## src/rtl/subtrator_serial_ctrl_if.sv

```systemverilog
// Request/result bundle for the bit-serial subtractor controller.
// The V overflow flag exists only when SUBTRATOR_OVERFLOW_EN is defined.
interface subtrator_serial_ctrl_if #(
    parameter int WIDTH = 8
);
    logic             start;
    logic [WIDTH-1:0] A;
    logic [WIDTH-1:0] B;
    logic             BorrowIn;
    logic             busy;
    logic             done;
    logic [WIDTH-1:0] D;
    logic             BorrowOut;
`ifdef SUBTRATOR_OVERFLOW_EN
    logic             V;
`endif

    modport master (
        output start, A, B, BorrowIn,
        input  busy, done, D, BorrowOut
`ifdef SUBTRATOR_OVERFLOW_EN
        , input V
`endif
    );

    modport slave (
        input  start, A, B, BorrowIn,
        output busy, done, D, BorrowOut
`ifdef SUBTRATOR_OVERFLOW_EN
        , output V
`endif
    );
endinterface

```

## src/rtl/subtrator_serial_ctrl.sv

```systemverilog
// Bit-serial D = A - B - BorrowIn using one full-subtractor cell, LSB first.
// Define SUBTRATOR_OVERFLOW_EN to add the two's-complement overflow output V.
module subtrator_serial_ctrl #(
    parameter int WIDTH = 8
) (
    input  logic                    clk,
    input  logic                    rst_n,
    subtrator_serial_ctrl_if.slave  bus
);
    localparam int CW = $clog2(WIDTH);
    localparam logic [CW-1:0] LAST = CW'(WIDTH - 1);

    typedef enum logic [1:0] {
        IDLE,
        RUN,
        DONE
    } state_t;

    state_t           r_state;
    logic [WIDTH-1:0] r_aShift;
    logic [WIDTH-1:0] r_bShift;
    logic [WIDTH-1:0] r_result;
    logic             r_borrow;
    logic [CW-1:0]    r_count;
    logic             r_busy;
    logic             r_done;
    logic [WIDTH-1:0] r_d;
    logic             r_borrowOut;

    logic             w_a;
    logic             w_b;
    logic             w_d;
    logic             w_bout;
    logic [WIDTH-1:0] w_resultNext;

    assign w_a          = r_aShift[0];
    assign w_b          = r_bShift[0];
    assign w_d          = w_a ^ w_b ^ r_borrow;
    assign w_bout       = (~w_a & w_b) | (~(w_a ^ w_b) & r_borrow);
    // Each difference bit enters at the MSB so the LSB lands at bit 0 after WIDTH shifts.
    assign w_resultNext = {w_d, r_result[WIDTH-1:1]};

`ifdef SUBTRATOR_OVERFLOW_EN
    logic r_aMsb;
    logic r_bMsb;
    logic r_v;

    always_ff @(posedge clk) begin
        if (!rst_n) begin
            r_aMsb <= 1'b0;
            r_bMsb <= 1'b0;
            r_v    <= 1'b0;
        end else if (r_state == IDLE && bus.start) begin
            r_aMsb <= bus.A[WIDTH-1];
            r_bMsb <= bus.B[WIDTH-1];
        end else if (r_state == RUN && r_count == LAST) begin
            r_v <= (r_aMsb != r_bMsb) && (w_d != r_aMsb);
        end
    end

    assign bus.V = r_v;
`endif

    always_ff @(posedge clk) begin
        if (!rst_n) begin
            r_state     <= IDLE;
            r_aShift    <= '0;
            r_bShift    <= '0;
            r_result    <= '0;
            r_borrow    <= 1'b0;
            r_count     <= '0;
            r_busy      <= 1'b0;
            r_done      <= 1'b0;
            r_d         <= '0;
            r_borrowOut <= 1'b0;
        end else begin
            case (r_state)
                IDLE: begin
                    if (bus.start) begin
                        r_aShift <= bus.A;
                        r_bShift <= bus.B;
                        r_borrow <= bus.BorrowIn;
                        r_count  <= '0;
                        r_busy   <= 1'b1;
                        r_state  <= RUN;
                    end
                end
                RUN: begin
                    r_aShift <= {1'b0, r_aShift[WIDTH-1:1]};
                    r_bShift <= {1'b0, r_bShift[WIDTH-1:1]};
                    r_result <= w_resultNext;
                    r_borrow <= w_bout;
                    r_count  <= r_count + CW'(1);
                    if (r_count == LAST) begin
                        r_d         <= w_resultNext;
                        r_borrowOut <= w_bout;
                        r_done      <= 1'b1;
                        r_state     <= DONE;
                    end
                end
                DONE: begin
                    r_done  <= 1'b0;
                    r_busy  <= 1'b0;
                    r_state <= IDLE;
                end
                default: begin
                    r_state <= IDLE;
                end
            endcase
        end
    end

    assign bus.busy      = r_busy;
    assign bus.done      = r_done;
    assign bus.D         = r_d;
    assign bus.BorrowOut = r_borrowOut;
endmodule

```

## src/flat_wrapper.sv

```systemverilog
// flat-port wrapper written by rule: the top's interface ports become plain ports
module subtrator_serial_ctrl_flat 
#(
    parameter int WIDTH = 8
)
  (clk, rst_n, bus_start, bus_A, bus_B, bus_BorrowIn, bus_busy, bus_done, bus_D, bus_BorrowOut);
  subtrator_serial_ctrl_if #(.WIDTH(WIDTH)) bus_i ();
  input  logic clk;
  input  logic rst_n;
  input wire logic [$bits(bus_i.start)-1:0] bus_start;
  input wire logic [$bits(bus_i.A)-1:0] bus_A;
  input wire logic [$bits(bus_i.B)-1:0] bus_B;
  input wire logic [$bits(bus_i.BorrowIn)-1:0] bus_BorrowIn;
  output wire logic [$bits(bus_i.busy)-1:0] bus_busy;
  output wire logic [$bits(bus_i.done)-1:0] bus_done;
  output wire logic [$bits(bus_i.D)-1:0] bus_D;
  output wire logic [$bits(bus_i.BorrowOut)-1:0] bus_BorrowOut;
  assign bus_i.start = bus_start;
  assign bus_i.A = bus_A;
  assign bus_i.B = bus_B;
  assign bus_i.BorrowIn = bus_BorrowIn;
  assign bus_busy = bus_i.busy;
  assign bus_done = bus_i.done;
  assign bus_D = bus_i.D;
  assign bus_BorrowOut = bus_i.BorrowOut;
  subtrator_serial_ctrl #(.WIDTH(WIDTH)) u_core (.clk(clk), .rst_n(rst_n), .bus(bus_i));
endmodule
```

## config.mk

```make
export PLATFORM = ihp-sg13g2
export DESIGN_NAME = subtrator_serial_ctrl_flat
export DESIGN_NICKNAME = d
export VERILOG_FILES = /design/src/rtl/subtrator_serial_ctrl_if.sv /design/src/rtl/subtrator_serial_ctrl.sv /design/src/flat_wrapper.sv
export SDC_FILE = /design/constraint.sdc
export NUM_CORES = 1
export LEC_CHECK = 0
export ABC_AREA = 1
export BUFFER_PORTS_ARGS = -buffer_cell sg13g2_buf_2
export CAP_MARGIN = 20
export CELL_PAD_IN_SITES_DETAIL_PLACEMENT = 1
export CELL_PAD_IN_SITES_GLOBAL_PLACEMENT = 2
export CORE_MARGIN = 35
export CORE_UTILIZATION = 33
export DETAILED_ROUTE_END_ITERATION = 6
export PLACE_DENSITY_LB_ADDON = 0.1
export SKIP_CTS_REPAIR_TIMING = 1
export SYNTH_ARGS = -nofsm -noshare
export SYNTH_HDL_FRONTEND = slang
export SYNTH_SLANG_ARGS = --single-unit
```

## constraint.sdc

```tcl
create_clock -name clk -period 1.05 [get_ports clk]
set_clock_uncertainty 0.15 [all_clocks]
set_input_delay 0.0525 -clock clk [delete_from_list [all_inputs] [get_ports clk]]
set_output_delay 0.0525 -clock clk [all_outputs]
set_load 0.01 [all_outputs]
```

After elaboration in Yosys (flattened, before gate mapping) --
Cells that the tools add are included.
Storage, ports and cells: register bits 41, bits of input ports 20, word-level logic and storage cells 47
Cells by class: equal/unequal tests 5, multiplexer cells 15, bitwise logic cells 7, reductions and logical operators 9, add/sub/neg operators 1
Operators with widths (number):
- case mux 8 bit (2 select lines) | 2
- 2-to-1 mux 8 bit | 2
- AND reduction 2 bit | 5
- case mux 1 bit (2 select lines) | 3
- case mux 3 bit (2 select lines) | 1
- nonzero test 2 bit | 3
- 2-to-1 mux 2 bit | 2
- case mux 2 bit (2 select lines) | 1
- adder 3 x 1 -> 3 bit (second input constant) | 1
- equality test 3 bit (second input constant) | 1
- 2-to-1 mux 1 bit | 3
- 2-to-1 mux 3 bit | 1
- AND 1 bit | 2
- equality test 2 x 1 -> 1 bit (second input constant) | 1
- equality test 2 bit (second input constant) | 1
- zero test 2 bit | 1
- != test 2 x 1 -> 1 bit (second input constant) | 1
- != test 2 bit (second input constant) | 1
- NOT 1 bit | 2
- bitwise XOR 1 bit | 2
- OR 1 bit | 1

Longest topological paths before layout --
depth after elaboration 5, depth in mapped cells 7, gate-level depth less buffers 6

Worst setup path after synthesis --
Ideal clock, no wire load.
path kind flip-flop to flip-flop, start reg u_core.r_state[0], end reg u_core.r_d[1], in the netlist u_core.bus.D[1], library setup time 131 ps, cell stages (with the launch flop) 6, path buffers 1, slack 19 ps, required time 769 ps, arrival time 750 ps, path through dfrbpq_1 > nand2_2 > buf_4 > nor3_2 > nand2_2 > o21ai_1
Between the ends: cells in the longest elaborated chain, start to end 2
Ends and longest elaborated chain:
- start, declared | line subtrator_serial_ctrl.sv:19 | state_t r_state;
- start signal, assigned | line subtrator_serial_ctrl.sv:66 | r_state <= IDLE;
- start signal, assigned | line subtrator_serial_ctrl.sv:85 | r_state <= RUN;
- start signal, assigned | line subtrator_serial_ctrl.sv:98 | r_state <= DONE;
- equality test 2 x 1 -> 1 bit | line subtrator_serial_ctrl.sv:77 | case (r_state)
- AND reduction 2 bit (no source line)
- end signal, assigned | line subtrator_serial_ctrl.sv:95 | r_d <= w_resultNext;
- end, declared | line subtrator_serial_ctrl.sv:27 | logic [WIDTH-1:0] r_d;
No other way between the ends. A chain may end at the register's enable or synchronous reset.

==> out/qor.csv <==
stage;metric;value;unit
final_layout;Area Growth Syn to Fin;37.6;%
sta;Fmax;997;MHz
sta;RSZ-0062 raised after global routing;true;
worst_hold_path;Hold Startpoint;rst_n;
drt;Metal3 WL;2920;um
global_routing;largest net degree at the start of global routing;9;
critical_path;CP max stage delay;470;ps
clocking;clk slew on worst S/H paths;40;ps
power;total power;3.18;mW
critical_path;WS Path Type;in2reg;
sta;Final Critical Period;1000;ps
floorplanning;die width;170;um
sta;Tcrit/Tclk final;0.955;
clocking;Root Driver;buf_4;
critical_path;Startpoint Class;input port;
run;max-cap viol count;0;
drt;DR iter-0 viols;63;
critical_path;CP Max Fanout;7;
synth;Syn Std Cell Area;3300;sq um
clocking;worst skew pair latency;230;ps
synth;cells taking the most area after synthesis;dfrbpq_1 (59%), a21oi_1 (12%), o21ai_1 (9.6%), nor2b_1 (3.9%), inv_1 (3.0%);
final_layout;Layout Nets;334;
floorplanning;# Taps;0;
drt;Metal2 wire length;3960;um
power;PwrDens;701;nW/um^2
floorplanning;Ports;31;
critical_path;Crit. End Element;flop;
sta;Pins Over Slew Limit;0;
placement;pre-CTS WS;-0.506;ps
clocking;# H-tree levels;3;
critical_path;Worst path top cell family by delay;buffers and inverters;
critical_path;critical path's most frequent cell;buf_2;
synth;Synth top cells by count;a21oi_1 (45), dfrbpq_1 (40), o21ai_1 (35);
synth;flops & latches, synth;40;
drt;vias per std cell;4.95;
worst_hold_path;Hold Crit Class;in2reg;
final_layout;diode count;0;
synth;top-count cell post-synth;a21oi_1;
synth;yosys warns;1;
worst_hold_path;WHS Path Cells;5;
synth;prevailing post-synth register cell;dfrbpq_1;
global_routing;initial antenna violation count;0;
drt;drt total wl;6940;um
floorplanning;Initial Util;0.350;
final_layout;Final Util;0.481;
clocking;Num CTS Buffers;9;
synth;Synth top area share;0.594;
worst_hold_path;worst hold endpoint;u_core.r_result[5]$_SDFFE_PN0P_;
global_routing;grt total ovfl;0;
synth;Avg Inst Size Synth;16.8;sq um
drt;Metal4 WL;54;um
critical_path;worst setup path startpoint;rst_n;
placement;routability cong.;0.486;
global_routing;first-pass GRT wire length;10200;um
sta;Worst slew margin;0.918;
floorplanning;cell row count;25;
final_layout;share of layout cells above drive strength 1;0.208;
clocking;TritonCTS clock tree;built;
critical_path;Worst Path Required;1000;ps
synth;Yosys cell types;20;
synth;sequential-to-total area share from yosys stat;0.594;
placement;Port Buffers;30;
critical_path;reg2reg end;u_core.r_borrow$_SDFFE_PN0P_;
sta;setup violators final;0;
sta;worst slew pin tran;204;ps
power;worst vdd ir;5.66;mV
drt;DR DRC count;0;
sta;Final Hold Fails;0;
sta;Final WS setup;46.8;ps
power;Leakage Power;304;nW
clocking;Clock Path Buffers;2;
clocking;Clock Sinks;40;
critical_path;Buf/Inv on CP;4;
drt;post-DR wirelength/cell;22.2;um
critical_path;Reg2Reg Launch Point;u_core.r_state[1]$_SDFFE_PN0P_;
drt;Routed Antenna Nets;0;
synth;largest area contributor in the netlist;dfrbpq_1;
placement;HPWL after DPL;5270;um
critical_path;crit-path cells;buf_2 -> dlygate4sd3_1 -> buf_8 -> buf_2 -> o21ai_1 -> a21oi_1;
global_routing;vias in the first global route;1613;
synth;Synth Instances;196;
drt;via count;1545;
critical_path;Critical Path AT;960;ps
drt;drt pass-1 iters;4;
floorplanning;Die Footprint;28900;sq um
floorplanning;Die Y;170;um
critical_path;R2R depth;7;
status;status;finished clean;
critical_path;crit path max-delay cell type;dlygate4sd3_1;
sta;max-fanout violation count;0;
floorplanning;Core ar.;9430;sq um
global_routing;GRT Util Overall;0.0327;
critical_path;R2R Setup Slk;50;ps
final_layout;Fill cells;658;
-- sequential cells by signal (all words and copies together) (netlist names) --
| signal | flops |
|---|---|
| u_core.r_count | 3 |
| u_core.r_state | 2 |
| u_core.r_aShift | 8 |
| u_core.r_bShift | 8 |
| u_core.bus.busy | 1 |
| u_core.r_borrow | 1 |
| u_core.bus.D | 8 |
| u_core.r_result | 7 |
| u_core.bus.done | 1 |
| u_core.bus.BorrowOut | 1 |
-- stage by stage --
| step | setup TNS (ps) | area [sq um] | instances | hold slack (ps) |
|---|---|---|---|---|
| final | 0 | 4540 | 312 | 15.3 |
| after CTS | -50.2 | 4170 | 290 | -140 |
| after global routing | -1.66 | 4540 | 312 | 7.84 |
| after global placement | -51.6 | 4030 | 279 | 113 |
| after detailed placement | -0.506 | 4040 | 281 | 112 |
| after floorplan | 0 | 3580 | 235 | 34.0 |
-- where the power goes --
part	internal [mW]	switching, mW
combinational	0.165	0.158
clock	0.314	0.350
sequential	2.16	0.0317
total	2.64	0.539
-- cell families (layout without fill, tap and decap cells) --
logic type	count (synthesis)	after routing	share of synthesized area
DFF	40	40	0.594
buffers and inverters	32	109	0.0638
other	1	40	0.00220
and+or+nand+nor	38	38	0.101
AOI/OAI and AO/OA	83	83	0.230
xor gates and xnor gates	2	2	0.00880
-- worst max-delay path by stage --
stage                                                  to  slack, ps  depth (start not counted)
after floorplan              u_core.bus.D[1]$_SDFFE_PN0P_         20                          5
after global placement    u_core.r_aShift[5]$_SDFFE_PN0P_        -20                          6
after detailed placement  u_core.r_aShift[4]$_SDFFE_PN0P_       -0.5                          6
after CTS                 u_core.r_aShift[4]$_SDFFE_PN0P_        -20                          6
after global routing         u_core.bus.D[3]$_SDFFE_PN0P_         -1                          7
final                     u_core.r_aShift[1]$_SDFFE_PN0P_         50                          6
-- layout by cell type, fill, tap and decap left out, types with 13 or more instances in the layout --
| master | instances |
|---|---|
| inv_1 | 18 |
| tiehi | 40 |
| nor2b_1 | 14 |
| dlygate4sd3_1 | 19 |
| buf_4 | 14 |
| dfrbpq_1 | 38 |
| buf_1 | 13 |
| o21ai_1 | 35 |
| a21oi_1 | 44 |
| buf_2 | 40 |
-- worst min-delay path, delay by kind of cell --
family	cells	cell delay, ps
AO/OA/AOI/OAI	2	80
buffers and inverters	3	240
-- per-layer routing --
layer | GRT usage | share of wire | vias up
Metal3 | 0.0525 | 0.42 | 13
Metal5 | 0 | 0 | -
Metal1 | - | - | 888
Metal4 | 0 | 0.0078 | 0
Metal2 | 0.0813 | 0.57 | 644
-- final cells by class --
cell class | count | area, sq um | area share
clock buffer | 9 | 131 | 0.0288
inverter | 20 | 116 | 0.0256
multi-input combinational | 123 | 1130 | 0.248
sequential | 40 | 1960 | 0.433
tie | 40 | 290 | 0.0640
timing repair buffer | 80 | 911 | 0.201
(Power assumes the default switching activity.)
